===== src/rtl/pong_match_ctrl.sv =====
// Match sequencer for a one-player pong game: start, centre, serve countdown,
// rally, scoring, post-point pause and game-over handling.
module pong_match_ctrl #(
  parameter int WIN_SCORE    = 7,
  parameter int SERVE_FRAMES = 60,
  parameter int PAUSE_FRAMES = 90
) (
  input  logic       clk_0,
  input  logic       rst,
  input  logic       start_btn,
  input  logic       frame_tick,
  input  logic       miss_left,
  input  logic       miss_right,
  output logic       reset_game,
  output logic       serve,
  output logic       serve_dir,
  output logic       sq_missed,
  output logic [3:0] score_p,
  output logic [3:0] score_ai,
  output logic       game_over,
  output logic       winner,
  output logic [2:0] state
);

  localparam int MAX_FRAMES = (SERVE_FRAMES > PAUSE_FRAMES) ? SERVE_FRAMES : PAUSE_FRAMES;
  localparam int CW = $clog2(MAX_FRAMES + 1);
  localparam logic [CW-1:0] SERVE_CNT = CW'(SERVE_FRAMES);
  localparam logic [CW-1:0] PAUSE_CNT = CW'(PAUSE_FRAMES);
  localparam logic [3:0]    WIN_CNT   = 4'(WIN_SCORE);

  typedef enum logic [2:0] {
    S_IDLE       = 3'd0,
    S_CENTRE     = 3'd1,
    S_SERVE_WAIT = 3'd2,
    S_RALLY      = 3'd3,
    S_POINT      = 3'd4,
    S_OVER       = 3'd5
  } state_t;

  state_t        cur, nxt;
  logic [CW-1:0] cnt, cnt_nxt, cnt_inc;
  logic          start_prev, start_det;
  logic [3:0]    sp_nxt, sa_nxt, sp_inc, sa_inc;
  logic          dir_nxt, missed_nxt, win_nxt, serve_nxt, rg_nxt, go_nxt;

  assign state = cur;

  // Next-state and next-output computation; every output is registered below.
  always_comb begin
    start_det  = start_btn & ~start_prev;
    cnt_inc    = cnt + CW'(1'b1);
    sp_inc     = score_p + 4'd1;
    sa_inc     = score_ai + 4'd1;
    nxt        = cur;
    cnt_nxt    = cnt;
    sp_nxt     = score_p;
    sa_nxt     = score_ai;
    dir_nxt    = serve_dir;
    missed_nxt = 1'b0;
    win_nxt    = winner;
    case (cur)
      S_IDLE, S_OVER: begin
        if (start_det) begin
          nxt     = S_CENTRE;
          sp_nxt  = 4'd0;
          sa_nxt  = 4'd0;
          win_nxt = 1'b0;
        end else begin
          nxt = cur;
        end
      end
      S_CENTRE: begin
        nxt     = S_SERVE_WAIT;
        cnt_nxt = {CW{1'b0}};
      end
      S_SERVE_WAIT: begin
        if (frame_tick) begin
          cnt_nxt = cnt_inc;
          nxt     = (cnt_inc == SERVE_CNT) ? S_RALLY : S_SERVE_WAIT;
        end else begin
          nxt = S_SERVE_WAIT;
        end
      end
      S_RALLY: begin
        // miss_left has priority when both edges report a miss together
        if (miss_left) begin
          sa_nxt     = sa_inc;
          missed_nxt = 1'b1;
          dir_nxt    = 1'b0;
          cnt_nxt    = {CW{1'b0}};
          if (sa_inc == WIN_CNT) begin
            nxt     = S_OVER;
            win_nxt = 1'b1;
          end else begin
            nxt = S_POINT;
          end
        end else if (miss_right) begin
          sp_nxt     = sp_inc;
          missed_nxt = 1'b1;
          dir_nxt    = 1'b1;
          cnt_nxt    = {CW{1'b0}};
          if (sp_inc == WIN_CNT) begin
            nxt     = S_OVER;
            win_nxt = 1'b0;
          end else begin
            nxt = S_POINT;
          end
        end else begin
          nxt = S_RALLY;
        end
      end
      S_POINT: begin
        if (frame_tick) begin
          cnt_nxt = cnt_inc;
          nxt     = (cnt_inc == PAUSE_CNT) ? S_CENTRE : S_POINT;
        end else begin
          nxt = S_POINT;
        end
      end
      default: begin
        nxt = S_IDLE;
      end
    endcase
    serve_nxt = (nxt == S_RALLY) && (cur != S_RALLY);
    rg_nxt    = !((nxt == S_RALLY) || (nxt == S_POINT));
    go_nxt    = (nxt == S_OVER);
  end

  // State, counter and output registers with synchronous reset.
  always_ff @(posedge clk_0) begin
    if (rst) begin
      cur        <= S_IDLE;
      cnt        <= {CW{1'b0}};
      start_prev <= 1'b1;
      score_p    <= 4'd0;
      score_ai   <= 4'd0;
      serve      <= 1'b0;
      sq_missed  <= 1'b0;
      reset_game <= 1'b1;
      game_over  <= 1'b0;
      winner     <= 1'b0;
      serve_dir  <= 1'b1;
    end else begin
      cur        <= nxt;
      cnt        <= cnt_nxt;
      start_prev <= start_btn;
      score_p    <= sp_nxt;
      score_ai   <= sa_nxt;
      serve      <= serve_nxt;
      sq_missed  <= missed_nxt;
      reset_game <= rg_nxt;
      game_over  <= go_nxt;
      winner     <= win_nxt;
      serve_dir  <= dir_nxt;
    end
  end

endmodule


===== config.mk =====
export PLATFORM = asap7
export DESIGN_NAME = pong_match_ctrl
export DESIGN_NICKNAME = d
export VERILOG_FILES = /design/src/rtl/pong_match_ctrl.sv
export SDC_FILE = /design/constraint.sdc
export NUM_CORES = 1
export LEC_CHECK = 0
export BUFFER_PORTS_ARGS = -buffer_cell BUFx4_ASAP7_75t_R
export CAP_MARGIN = 0
export CORE_ASPECT_RATIO = 1.2
export CORE_MARGIN = 1.2
export CORE_UTILIZATION = 40
export CORNER = TC
export DETAILED_ROUTE_END_ITERATION = 8
export GPL_TIMING_DRIVEN = 0
export PLACE_DENSITY_LB_ADDON = 0.2
export SETUP_SLACK_MARGIN = 10.0
export SLEW_MARGIN = 20
export SYNTH_ARGS = -nofsm -noshare
export SYNTH_HDL_FRONTEND = slang
export SYNTH_SLANG_ARGS = --single-unit

===== constraint.sdc =====
# times in ps, capacitances in fF
create_clock -name clk_0 -period 545 [get_ports clk_0]
set_input_delay 81.75 -clock clk_0 [delete_from_list [all_inputs] [get_ports clk_0]]
set_output_delay 81.75 -clock clk_0 [all_outputs]
set_load 0.5 [all_outputs]

===== asap7_excerpts/config.mk =====
# Excerpt of asap7/config.mk
# A value set with ?= is a default, which the design's own settings replace.
export DONT_USE_CELLS          = *x1p*_ASAP7* *xp*_ASAP7*
export DONT_USE_CELLS          += SDF* ICG*
export IO_PLACER_H             ?= M4
export IO_PLACER_V             ?= M5
export MIN_ROUTING_LAYER       ?= M2
export MIN_CLK_ROUTING_LAYER   ?= M4
export MAX_ROUTING_LAYER       ?= M7

===== asap7_excerpts/tech.lef =====
# Excerpt of asap7/lef/asap7_tech_1x_201209.lef
LAYER M2
  TYPE ROUTING ;
  DIRECTION HORIZONTAL ;
  WIDTH 0.018 ;
  PITCH 0.045 0.036 ;
END M2
LAYER M3
  TYPE ROUTING ;
  DIRECTION VERTICAL ;
  PITCH 0.036 ;
  WIDTH 0.018 ;
END M3
LAYER M4
  TYPE ROUTING ;
  DIRECTION HORIZONTAL ;
  PITCH 0.048 ;
  WIDTH 0.024 ;
END M4
LAYER M5
  TYPE ROUTING ;
  DIRECTION VERTICAL ;
  PITCH 0.048 ;
  WIDTH 0.024 ;
END M5
LAYER M6
  TYPE ROUTING ;
  DIRECTION HORIZONTAL ;
  PITCH 0.064 ;
  WIDTH 0.032 ;
END M6
LAYER M7
  TYPE ROUTING ;
  DIRECTION VERTICAL ;
  PITCH 0.064 ;
  WIDTH 0.032 ;
  TYPE ROUTING ;
  DIRECTION VERTICAL ;
END M7
# Excerpt of asap7/lef/asap7sc7p5t_28_R_1x_220121a.lef
SITE asap7sc7p5t
  CLASS CORE ;
  SIZE 0.054 BY 0.270 ;
END asap7sc7p5t

===== asap7_excerpts/setRC.tcl =====
# Excerpt of asap7/setRC.tcl
# Resistance in kohm and capacitance in fF, per um of wire. Final timing uses extracted values instead.
set_layer_rc -layer M2 -resistance 4.62311E-02 -capacitance 1.84542E-01
set_layer_rc -layer M3 -resistance 3.63251E-02 -capacitance 1.53955E-01
set_layer_rc -layer M4 -resistance 2.03083E-02 -capacitance 1.89434E-01
set_layer_rc -layer M5 -resistance 1.93005E-02 -capacitance 1.71593E-01
set_layer_rc -layer M6 -resistance 1.18619E-02 -capacitance 1.76146E-01
set_layer_rc -layer M7 -resistance 1.25311E-02 -capacitance 1.47030E-01
set_wire_rc -signal -resistance 3.23151E-02 -capacitance 1.73323E-01
set_wire_rc -clock -resistance 5.13971E-02 -capacitance 1.44549E-01

===== asap7_excerpts/cells.lib =====
/* Parts of the Liberty data used for synthesis and timing (excerpt, values as in the source).
   Cells: for some kinds of gate, the type with the most instances after synthesis of run 1. It also
   covers part of the worst setup path after synthesis of run 1. Delay tables are given for some
   arcs of that path, cut to the rows and columns near its slews and loads. The other tables are
   samples, cut to their first index points. Units and nominal conditions, the same in each file,
   are given once. Everything else is left out. */
/* asap7/lib/NLDM/asap7sc7p5t_INVBUF_RVT_TT_nldm_220122.lib.gz */
library (asap7sc7p5t_INVBUF_RVT_TT_nldm_211120) {
  delay_model : table_lookup;
  capacitive_load_unit (1,ff);
  leakage_power_unit : "1pW";
  time_unit : "1ps";
  voltage_unit : "1V";
  nom_temperature : 25;
  nom_voltage : 0.7;
  operating_conditions (PVT_0P7V_25C) {
    process : 1;
    temperature : 25;
    voltage : 0.7;
  }
  lu_table_template (delay_template_7x7_x1) {
    variable_1 : input_net_transition;
    variable_2 : total_output_net_capacitance;
  }
  power_lut_template (power_template_7x7_x1) {
    variable_1 : input_transition_time;
    variable_2 : total_output_net_capacitance;
  }
  cell (BUFx2_ASAP7_75t_R) {
    area : 0.0729;
    pin (Y) {
      direction : output;
      function : "A";
      timing () {
        related_pin : "A";
        timing_sense : positive_unate;
        timing_type : combinational;
        cell_fall (delay_template_7x7_x1) {
          index_1 ("5, 10, 20");
          index_2 ("2.88, 5.76, 11.52");
          values ( \
            "21.5177, 26.7805, 36.4587", \
            "23.2247, 28.4881, 38.1668", \
            "26.8191, 32.0155, 41.7962" \
          );
        }
      }
    }
    pin (A) {
      direction : input;
      capacitance : 0.534279;
    }
  }
  cell (INVx1_ASAP7_75t_R) {
    area : 0.04374;
    leakage_power () {
      value : 51.1588;
    }
    pin (Y) {
      direction : output;
      function : "!A";
      internal_power () {
        related_pin : "A";
        rise_power (power_template_7x7_x1) {
          index_1 ("5, 10, 20");
          index_2 ("0.72, 1.44, 2.88");
          values ( \
            "0.121576, 0.124757, 0.126906", \
            "0.116237, 0.119238, 0.120157", \
            "0.114365, 0.116262, 0.120033" \
          );
        }
      }
    }
    pin (A) {
      direction : input;
      capacitance : 0.619928;
    }
  }
}
/* asap7/lib/NLDM/asap7sc7p5t_SEQ_RVT_TT_nldm_220123.lib */
library (asap7sc7p5t_SEQ_RVT_TT_nldm_220123) {
  power_lut_template (passive_power_template_7x1) {
    variable_1 : input_transition_time;
  }
  cell (DFFHQNx1_ASAP7_75t_R) {
    area : 0.2916;
    leakage_power () {
      value : 229.737;
    }
    pin (QN) {
      direction : output;
      function : "IQN";
    }
    pin (CLK) {
      direction : input;
      capacitance : 0.474736;
      internal_power () {
        when : "(!D * !QN)";
        fall_power (passive_power_template_7x1) {
          index_1 ("5, 10, 20");
          values ( \
            "0.573837, 0.570405, 0.564506" \
          );
        }
      }
    }
    pin (D) {
      direction : input;
      capacitance : 0.558822;
    }
    ff (IQN,IQNN) {
      clocked_on : "CLK";
      next_state : "!D";
    }
  }
}
/* asap7/lib/NLDM/asap7sc7p5t_SIMPLE_RVT_TT_nldm_211120.lib.gz */
library (asap7sc7p5t_SIMPLE_RVT_TT_nldm_211120) {
  lu_table_template (delay_template_7x7_x1) {
    variable_1 : input_net_transition;
    variable_2 : total_output_net_capacitance;
  }
  cell (AND2x2_ASAP7_75t_R) {
    area : 0.08748;
    leakage_power () {
      value : 149.786;
    }
    pin (Y) {
      direction : output;
      function : "(A * B)";
    }
    pin (A) {
      direction : input;
      capacitance : 0.483326;
    }
    pin (B) {
      direction : input;
      capacitance : 0.526322;
    }
  }
  cell (AND3x1_ASAP7_75t_R) {
    area : 0.08748;
    pin (Y) {
      direction : output;
      function : "(A * B * C)";
      timing () {
        related_pin : "C";
        timing_sense : positive_unate;
        timing_type : combinational;
        cell_fall (delay_template_7x7_x1) {
          index_1 ("20, 40, 80");
          index_2 ("0.72, 1.44, 2.88");
          values ( \
            "20.4921, 23.1757, 28.1149", \
            "25.9776, 28.7748, 33.8401", \
            "33.5416, 36.483, 41.5734" \
          );
        }
      }
    }
    pin (A) {
      direction : input;
      capacitance : 0.589755;
    }
    pin (B) {
      direction : input;
      capacitance : 0.553015;
    }
    pin (C) {
      direction : input;
      capacitance : 0.55229;
    }
  }
  cell (NOR2x1_ASAP7_75t_R) {
    area : 0.08748;
    pin (Y) {
      direction : output;
      function : "(!A * !B)";
      timing () {
        related_pin : "B";
        timing_sense : negative_unate;
        timing_type : combinational;
        cell_rise (delay_template_7x7_x1) {
          index_1 ("5, 10, 20");
          index_2 ("0.72, 1.44, 2.88");
          values ( \
            "8.21993, 11.1629, 16.8677", \
            "9.71345, 12.7294, 18.3724", \
            "12.2779, 15.8252, 21.623" \
          );
        }
      }
    }
    pin (A) {
      direction : input;
      capacitance : 1.00136;
    }
    pin (B) {
      direction : input;
      capacitance : 1.01718;
    }
  }
  cell (OR3x1_ASAP7_75t_R) {
    area : 0.08748;
    pin (Y) {
      direction : output;
      function : "(A) + (B) + (C)";
      timing () {
        related_pin : "B";
        timing_sense : positive_unate;
        timing_type : combinational;
        cell_fall (delay_template_7x7_x1) {
          index_1 ("20, 40, 80");
          index_2 ("0.72, 1.44");
          values ( \
            "30.9661, 34.5532", \
            "35.4464, 39.0772", \
            "42.1911, 46.0072" \
          );
        }
      }
    }
    pin (A) {
      direction : input;
      capacitance : 0.591509;
    }
    pin (B) {
      direction : input;
      capacitance : 0.553062;
    }
    pin (C) {
      direction : input;
      capacitance : 0.553348;
    }
  }
}

* Use of the excerpt's cells after synthesis of run 1
Cells by type:
- INVx1 | count 27, total area 1.181 µm²
- DFFHQNx1 | count 25, total area 7.290 µm²
- AND2x2 | count 13, total area 1.137 µm²
- OR3x1 | count 11, total area 0.962 µm²
- AND3x1 | count 8, total area 0.700 µm²
- NOR2x1 | count 8, total area 0.700 µm²
- BUFx2 | count 4, total area 0.292 µm²
- types not in the excerpt (31) | count 82, total area 9.506 µm²
- total | count 178, total area 21.768 µm²

* Cell delays on the worst setup path before layout of run 1
No wires, ideal clock.
Launch: path kind input to register, input arrival 81.8 ps
Arc by arc:
- BUFx2 | timing arc A to Y, edges fall to fall, slew at the input 0.0 ps, load 5.27 fF, arc delay 24.2 ps
- OR3x1 | timing arc B to Y, edges fall to fall, slew at the input 22.0 ps, load 1.00 fF, arc delay 32.8 ps
- AO32x1 | timing arc A3 to Y, edges fall to fall, slew at the input 13.9 ps, load 0.53 fF, arc delay 31.4 ps
- BUFx2 | timing arc A to Y, edges fall to fall, slew at the input 10.7 ps, load 4.73 fF, arc delay 26.9 ps
- AND3x1 | timing arc C to Y, edges fall to fall, slew at the input 20.3 ps, load 2.79 fF, arc delay 27.9 ps
- XNOR2x1 | timing arc B to Y, edges fall to fall, slew at the input 21.7 ps, load 1.01 fF, arc delay 24.2 ps
- NOR2x1 | timing arc B to Y, edges fall to rise, slew at the input 15.5 ps, load 0.56 fF, arc delay 10.4 ps
At the end point: arrival 259.5 ps, data required time 524.7 ps, slack 265.2 ps

==> impl_metrics.json, run 1 <==
{
  "run_status": "finished clean",
  "ir_worst_vdd_uv": 1242,
  "cts_root_buf": "BUFx2",
  "clock_latency_ps": 51,
  "final_common_cell": "INVx1",
  "cp_max_fo": 10,
  "path_cells": "BUFx3 -> INVx2 -> BUFx4",
  "start_util_pct": 41.86,
  "fp-row-count": 29,
  "seq_area_frac_synth_pct": 33.49,
  "yosysTopAreaCell": "DFFHQNx1",
  "wl_m4_um": 35,
  "layoutNonFillerInstCount": 261,
  "drtAntennaViolNets": 0,
  "grt_start_max_net_pins": 15,
  "maxSlewViolCount": 0,
  "worst_slew_pin_slew_ps": 77.08,
  "max_slew_margin_pct": 75.91,
  "fin_skew_ps": 5.317,
  "crit_path_max_incr_delay_ps": 65,
  "die_w_um": 9.134,
  "final_cell_mix": "INVx1 (27), DFFHQNx1 (25), BUFx4 (21)",
  "max_clock_freq_ghz": 3.639,
  "cts_setup_buffers": 0,
  "cp.required_ps": 463,
  "netlist_area_um2": 21.77,
  "yosysWarnings": 1,
  "hold_buffers": 0,
  "first_global_vias": 1610,
  "grt_pass1_wl_um": 708,
  "drive_above_1_share_pct": 36.45,
  "vias_per_cell": 5.981,
  "setup.worst_path.start": "state[1]",
  "die_area_um2": 95.73,
  "track_usage_pct": 5.612,
  "m2_length_um": 158,
  "core_um2": 52.01,
  "drtIter0Drc": 33,
  "setup_ws_ps": 270.2,
  "p_leak_nw": 26.93,
  "cts_buffer_depth": 2,
  "end_kind": "primary output",
  "crit_type": "flop to primary output",
  "hold_viol_final": 0,
  "setup_viol": 0,
  "synthCells": 178,
  "avgSynthCellArea_um2": 0.1223,
  "dp.cells": 257,
  "hp-start": "start_btn",
  "m3WireLength_um": 222,
  "p_per_area_nw_per_um2": 3606,
  "port_buffers": 21,
  "crit_arrival_ps": 193,
  "hpwl_um": 339.4,
  "syn_to_final_growth_pct": 19.56,
  "synth_seq_cells": 25,
  "synth.area.top_cells": "DFFHQNx1 (33%), INVx1 (5.4%), AND2x2 (5.2%), NAND2x1 (4.8%), OR3x1 (4.4%)",
  "maxCapViolCount": 0,
  "start_kind": "flop",
  "cts_resized": 0,
  "cts_tree": "built",
  "post-route-min-period_ps": 274.8,
  "wl_per_cell_um": 1.628,
  "synth_ff_type": "DFFHQNx1",
  "synthDistinctLibCells": 38,
  "drc": 0,
  "cts.clk_slew.worst_paths_ps": 43,
  "pre_cts_ws_ps": 251.9,
  "period_share_pct": 50.43,
  "grt.overflow.total": 0,
  "finalSetupTns_ps": 0,
  "ios": 23,
  "first_pass_iters": 4,
  "gp_congestion": 0.5231,
  "htreeDepth": 1,
  "rsz0062_at_grt": "false",
  "dieHeight_um": 10.48,
  "nets": 210,
  "antenna_cells": 0,
  "vias": 1561,
  "worst_r2r_startpoint": "state[1]",
  "async_flop_share_pct": 0,
  "wl_um": 425,
  "numCtsBuffers": 3,
  "hold_path.class": "input pin to flop",
  "netlist.area_leader.share_pct": 33.49,
  "postSynthNetCount": 184,
  "clock-sinks": 25,
  "slowest_stage": "DFFHQNx1"
}
-- worst max-delay path, delay by kind of cell, from the launching register on --
family                 cells  cell delay (ps)
flip-flops                 1               65
buffers and inverters      3               77
-- layer usage --
layer | global-route usage (%) | vias up | part of all wire (%)
M7 | 0 | - | 0
M6 | 0 | 0 | 0
M5 | 1.578 | 0 | 1.9
M4 | 2.323 | 13 | 8.2
M3 | 12.75 | 68 | 52
M2 | 10.33 | 834 | 37
M1 | - | 646 | -
-- Yosys cell counts, types with 2 or more instances --
cell,instances
BUFx2,4
OAI21x1,4
OR2x2,7
OA211x2,4
AND5x1,2
OA21x2,5
OR3x1,11
AOI221x1,2
OR5x1,2
INVx2,2
AOI21x1,7
NOR2x1,8
DFFHQNx1,25
NAND2x1,12
OR4x1,4
AND2x2,13
XNOR2x2,3
AND3x1,8
AO21x1,8
XNOR2x1,2
OR4x2,2
INVx1,27
-- cell families (layout without fill, tap and decap cells) --
group / Yosys count / after routing / synth area share, %
xor gates and xnor gates: 6 / 6 / 4.555
buffers and inverters: 38 / 63 / 10.78
DFF: 25 / 25 / 33.49
AOI/OAI and AO/OA: 36 / 36 / 19.89
and+or+nand+nor: 73 / 73 / 31.28
-- final timing paths --
check,endpoint,slack [ps],depth (start not counted)
max,state[1],270,3
min,start_prev,56,2
max reg2reg,cnt[3],271,7
min reg2reg,winner,57,1
-- layout make-up --
cell class                 count  area, µm²
clock buffer                   4     0.4228
buffer                         8     0.9040
sequential                    25      7.290
fill                         284      25.98
timing repair buffer          21      2.143
inverter                      30      1.443
multi-input combinational    115      12.13
tap                           58      1.691
-- stage by stage --
stage | cell area [µm²] | total power [W] | hold slack, ps | utilization [%]
after floorplan | 21.77 | 0.00006358 | 55.87 | -
after global placement | 25.60 | 0.00006591 | 58.76 | 49.23
after detailed placement | 25.60 | 0.00006594 | 58.41 | 49.23
after CTS | 26.03 | 0.00009442 | 54.77 | 50.04
after global routing | 26.03 | 0.00009650 | 52.13 | 50.04
final | 26.03 | 0.00009385 | 55.95 | 50.04
-- where the power goes --
group / internal [W] / switching (W) / leakage [nW] / total (W)
sequential: 0.0000542 / 0.000000218 / 5.46 / 0.0000544
combinational: 0.00000393 / 0.00000507 / 21.0 / 0.00000901
clock: 0.0000134 / 0.0000171 / 0.512 / 0.0000305
-- registers in the layout (all words and copies together), names as in the netlist --
signal	cells
cnt	7
game_over	1
reset_game	1
score_ai	4
score_p	4
serve	1
serve_dir	1
sq_missed	1
start_prev	1
state	3
winner	1
Power figures use the tool's default switching activity.
==> run 2, diff against run 1 <==
Clock period 545 ps to 255 ps, I/O delays scaled along.
==> run 2 against run 1 <==
Effect of this change:
- the flow now finishes with violations (setup timing)
- utilization grew 3.8 points
- sequential power grew 110%
- die area is the same
- sequential share of layout area shrank 2.0 points
- design area grew 7.6%
- largest cell class unchanged
- register-to-register slack lost 280 ps
- critical path type is now flop to flop
- critical path depth grew 5
- first-iteration DRC count grew 9.1%
==> impl_metrics.json, run 2 (synthesis gave the netlist of run 1 again) <==
{
  "gp_congestion": 0.5238,
  "violations": "setup timing",
  "numCtsBuffers": 3,
  "start_kind": "flop",
  "wl_um": 437,
  "ir_worst_vdd_uv": 1789,
  "drtAntennaViolNets": 0,
  "grt.m3_usage_pct": 12.27,
  "crit_type": "flop to flop",
  "max_slew_margin_pct": 76.37,
  "antenna_cells": 0,
  "clock_latency_ps": 51,
  "first_global_vias": 1564,
  "fin_skew_ps": 5.362,
  "grt_pass1_wl_um": 719,
  "p_comb_share_pct": 11.0,
  "cts.clk_slew.worst_paths_ps": 42,
  "maxSlewViolCount": 0,
  "final_core_util_pct": 53.83,
  "run_status": "finished with violations",
  "wl_per_cell_um": 1.583,
  "core_um2": 52.01,
  "syn_to_final_growth_pct": 28.60,
  "grtUsagem2_pct": 11.23,
  "nets": 225,
  "clock-sinks": 25,
  "nFillCells": 270,
  "p_leak_nw": 31.52,
  "cts_root_buf": "BUFx2",
  "cts_tree": "built",
  "grt.busiest_layer": "M3",
  "largest_reg_flops": 7,
  "grt.overflow.total": 0,
  "drc": 0,
  "dpl-instance-area_um2": 25.65,
  "cp_common_cell": "BUFx3",
  "cp.depth": 8,
  "die_w_um": 9.134,
  "first_pass_iters": 2,
  "pwr-share-seq_pct": 57.1,
  "top_register": "cnt",
  "end_kind": "flop",
  "p_int_w": 0.0001553,
  "hpwl_um": 339.7,
  "p_clk_share_pct": 31.9,
  "critPathTopFamily": "buffers and inverters",
  "slowest_stage": "DFFHQNx1",
  "r2r_cells": 8,
  "die_area_um2": 95.73,
  "sw_frac_of_total_pct": 23.73,
  "post-route-cell-area_um2": 27.99,
  "path_buf_inv": 3,
  "total_power_w": 0.0002037,
  "crit_path_max_incr_delay_ps": 65,
  "worst_slew_pin_slew_ps": 75.63,
  "track_usage_pct": 5.647,
  "port_buffers": 21,
  "start_util_pct": 41.86,
  "ios": 23,
  "hold_viol_final": 0,
  "setup_viol": 3,
  "cts_buffer_depth": 2,
  "vias": 1626,
  "post-route-min-period_ps": 259.4,
  "hold_path.class": "input pin to flop",
  "vias_per_cell": 5.891,
  "maxCapViolCount": 0,
  "final_common_cell": "INVx1",
  "final_cell_mix": "INVx1 (26), DFFHQNx1 (25), BUFx4 (22)",
  "fp-row-count": 29,
  "path_cells": "BUFx3 -> BUFx6f -> XOR2x2 -> AO32x1 -> BUFx3 -> AND3x4 -> XNOR2x1 -> NOR2x1",
  "rsz0062_at_grt": "true",
  "reg.largest.list": "cnt (7), score_ai (4), score_p (4)",
  "setup_ws_ps": -4.437,
  "cp_max_fo": 3,
  "dieHeight_um": 10.48,
  "whs_ps": 12.56,
  "drive_above_1_share_pct": 43.12,
  "hold_depth": 2,
  "drtIter0Drc": 36,
  "p_per_area_nw_per_um2": 7275,
  "use_m4_pct": 2.157,
  "r2r_slack_ps": -4,
  "htreeDepth": 1,
  "cp.required_ps": 295,
  "crit_arrival_ps": 300,
  "max_clock_freq_ghz": 3.855,
  "period_share_pct": 101.7,
  "switchingPower_w": 0.00004834,
  "grt_start_max_net_pins": 15
}
-- run 2: cell count changes in the layout (fill, tap and decap cells not counted), sizes merged --
cell  delta
BUF     +15
-- run 2: through the flow --
step                      TNS, ps  std cells  setup slack, ps
final                      -7.873        276           -4.437
after global routing       -62.96        276           -11.22
after floorplan            -2.684        178           -2.684
after global placement     -39.16        257           -11.96
after CTS                  -18.97        271           -8.199
after detailed placement   -53.07        257           -12.82
-- run 2: worst paths after layout --
check,startpoint,endpoint
setup / recovery,state[2],cnt[3]
hold / removal,start_btn,start_prev
setup reg to reg,state[2],cnt[3]
hold reg to reg,winner,winner
-- run 2: worst reg2reg max path, stage delays in order (launching register included) --
cell      delay [ps]
DFFHQNx1          65
BUFx3             26
BUFx6f            17
XOR2x2            27
AO32x1            30
BUFx3             22
AND3x4            31
XNOR2x1           21
NOR2x1            11
-- run 2: repair_timing --
item | in CTS | in global routing
hold buffers | 0 | 0
resized for setup | 3 | 7
cloned | 0 | 1
pin swaps | 11 | 11
setup endpoints to repair | 12 | 15
setup buffers | 10 | 4
-- run 2: final cells by class --
cell class | count | area [µm²] | share of cell area, %
tap | 58 | 1.691 | 6.042
sequential | 25 | 7.290 | 26.04
multi-input combinational | 115 | 12.51 | 44.69
buffer | 8 | 0.9769 | 3.490
inverter | 30 | 1.458 | 5.208
clock buffer | 4 | 0.4228 | 1.510
timing repair buffer | 36 | 3.645 | 13.02
-- run 2: power by group through the flow --
| stage | Clock [W] | Combinational (W) | Sequential, W |
|---|---|---|---|
| floorplan | 0 | 0.0000145 | 0.000122 |
| global placement | 0 | 0.0000194 | 0.000122 |
| detailed placement | 0 | 0.0000194 | 0.000122 |
| CTS | 0.0000661 | 0.0000218 | 0.000116 |
| global route | 0.0000692 | 0.0000236 | 0.000116 |
| finish | 0.0000649 | 0.0000224 | 0.000116 |
-- run 2: routing by layer --
layer  wire [µm]  vias to the layer above  part of all wire [%]
M2           164                      880                    38
M3           230                       61                    53
M6             0                        0                     0
M5             9                        0                   2.1
M7             0                        -                     0
M1             -                      675                     -
M4            33                       10                   7.6
==> run 3, diff against run 2 <==
Settings changed: RECOVER_POWER set to 100.
==> run 3 against run 2 <==
Effect of this change:
- the flow still finishes with violations (setup timing)
- sequential share of layout area rose by 0.11 points
- maximum frequency increased by 0.16%
- utilization decreased by 0.22 points
- routed wire length is 0.23% higher
- via count fell by 0.25%
- critical path depth is the same
- global-route usage did not move
- hold slack better by 0.65 ps
- non-clock buffer count unchanged
- largest cell class unchanged
- highest routed layer unchanged
==> impl_metrics.json, run 3 (synthesis gave the netlist of run 1 again) <==
{
  "p_int_w": 0.0001553,
  "multi_input_area_um2": 12.42,
  "grt_start_max_net_pins": 15,
  "r2r_cells": 8,
  "p_per_area_nw_per_um2": 7287,
  "final_core_util_pct": 53.60,
  "die_w_um": 9.134,
  "post-route-cell-area_um2": 27.88,
  "ir_worst_vdd_uv": 1785,
  "clock-sinks": 25,
  "largest_reg_flops": 7,
  "hpwl_um": 339.7,
  "wl_um": 438,
  "drtIter0Drc": 40,
  "crit_arrival_ps": 299,
  "ios": 23,
  "hold_depth": 2,
  "cp_max_fo": 3,
  "period_share_pct": 101.6,
  "first_global_vias": 1564,
  "track_usage_pct": 5.647,
  "hold_path.class": "input pin to flop",
  "min_to": "start_prev",
  "hp-start": "start_btn",
  "fp-row-count": 29,
  "gp_congestion": 0.5238,
  "worst_slew_pin_slew_ps": 75.70,
  "layoutNonFillerInstCount": 276,
  "p_comb_share_pct": 11.0,
  "p_leak_nw": 31.17,
  "final_cell_mix": "INVx1 (27), DFFHQNx1 (25), BUFx4 (22)",
  "cts_tree": "built",
  "maxSlewViolCount": 0,
  "sw_frac_of_total_pct": 23.56,
  "max_slew_margin_pct": 76.35,
  "hold_viol_final": 0,
  "first_pass_iters": 2,
  "wl_per_cell_um": 1.587,
  "switchingPower_w": 0.00004786,
  "numCtsBuffers": 3,
  "total_power_w": 0.0002031,
  "clock_latency_ps": 51,
  "grt.overflow.total": 0,
  "grt_pass1_wl_um": 719,
  "p_clk_share_pct": 31.8,
  "nets": 225,
  "dpl-instance-area_um2": 25.65,
  "maxCapViolCount": 0,
  "pwr-share-seq_pct": 57.2,
  "final_common_cell": "INVx1",
  "max_clock_freq_ghz": 3.861,
  "dp.cells": 257,
  "worst_r2r_startpoint": "state[2]",
  "wl_m4_um": 36,
  "m3WireLength_um": 230,
  "top_register": "cnt",
  "hold_buffers": 0,
  "crit_type": "flop to flop",
  "htreeDepth": 1,
  "slowest_stage": "DFFHQNx1",
  "cp.required_ps": 295,
  "ff_latch_area_um2": 7.290,
  "cp_common_cell": "BUFx3",
  "setup_ws_ps": -4.030,
  "cts.clk_slew.worst_paths_ps": 42,
  "core_um2": 52.01,
  "post-route-min-period_ps": 259.0,
  "whs_ps": 13.21,
  "drtAntennaViolNets": 0,
  "r2r_slack_ps": -4,
  "setup_viol": 4,
  "port_buffers": 21,
  "rr_endpoint": "cnt[3]",
  "vias_per_cell": 5.877,
  "violations": "setup timing",
  "cts_root_buf": "BUFx2",
  "syn_to_final_growth_pct": 28.06,
  "reg.largest.list": "cnt (7), score_ai (4), score_p (4)",
  "dieHeight_um": 10.48,
  "drc": 0,
  "rsz0062_at_grt": "true",
  "start_util_pct": 41.86,
  "die_area_um2": 95.73,
  "cts_buffer_depth": 2,
  "vias": 1622,
  "crit_path_max_incr_delay_ps": 64,
  "nFillCells": 275,
  "drive_above_1_share_pct": 41.74,
  "antenna_cells": 0,
  "run_status": "finished with violations",
  "m2_length_um": 162,
  "fin_skew_ps": 5.611,
  "end_kind": "flop",
  "path_cells": "BUFx3 -> BUFx6f -> XOR2x2 -> AO32x1 -> BUFx3 -> AND3x4 -> XNOR2x1 -> NOR2x1",
  "start_kind": "flop"
}
-- run 3: cell types whose count changed in the layout (fill, tap and decap cells not counted) --
| cell | change |
|---|---|
| BUFx2 | +1 |
| AND4x1 | +1 |
| INVx2 | -1 |
| OR4x1 | +1 |
| AND4x2 | -1 |
| BUFx3 | -1 |
| OR4x2 | -1 |
| AND2x2 | +1 |
| AND2x4 | -1 |
| INVx1 | +1 |
-- run 3: worst max path at each step --
| stage | to | from | slack, ps | cells after the start |
|---|---|---|---|---|
| final | cnt[3] | state[2] | -4 | 8 |
| after global routing | game_over | cnt[0] | -11 | 6 |
| after CTS | game_over | cnt[0] | -8 | 6 |
| after detailed placement | game_over | cnt[0] | -13 | 6 |
| after global placement | game_over | cnt[0] | -12 | 6 |
| after floorplan | game_over | cnt[0] | -3 | 6 |
-- run 3: stage by stage --
step	setup WS [ps]	setup TNS [ps]
finish	-4.030	-7.743
global route	-11.22	-68.67
detailed placement	-12.82	-53.07
global placement	-11.96	-39.16
floorplan	-2.684	-2.684
CTS	-8.199	-18.97
-- run 3: routing by layer --
metal  global-route usage, %  vias up  share of wire, %
M1                         -      675                 -
M4                     2.157       10               8.2
M6                         0        0                 0
M2                     11.23      871                37
M3                     12.27       66                53
M5                     1.534        0               2.1
M7                         0        -                 0
-- run 3: critical path: cells and delay by family, from the launching register on --
kind | cells | cell delay (ps)
AND/OR/NAND/NOR | 2 | 42
flip-flops | 1 | 64
AO/OA/AOI/OAI | 1 | 30
buffers and inverters | 3 | 65
XOR/XNOR | 2 | 48
-- run 3: layout make-up --
cell class / count / share of cell area [%]
inverters: 30 / 5.178
multi-input cells: 115 / 44.56
repair buffers: 36 / 13.02
well taps: 58 / 6.067
clock buffers: 4 / 1.517
plain buffers: 8 / 3.504
flip-flops and latches: 25 / 26.15
-- run 3: repair_timing --
action / CTS / global route
setup buffers: 10 / 4
gates cloned: 0 / 1
pin swaps: 11 / 11
gates resized for setup: 3 / 7
setup endpoints to repair: 12 / 15
-- run 3: power groups by stage --
stage | logic, W | clock network, W | registers [W]
finish | 0.0000223 | 0.0000646 | 0.000116
global route | 0.0000235 | 0.0000692 | 0.000116
CTS | 0.0000218 | 0.0000661 | 0.000116
detailed placement | 0.0000194 | 0 | 0.000122
global placement | 0.0000194 | 0 | 0.000122
floorplan | 0.0000145 | 0 | 0.000122
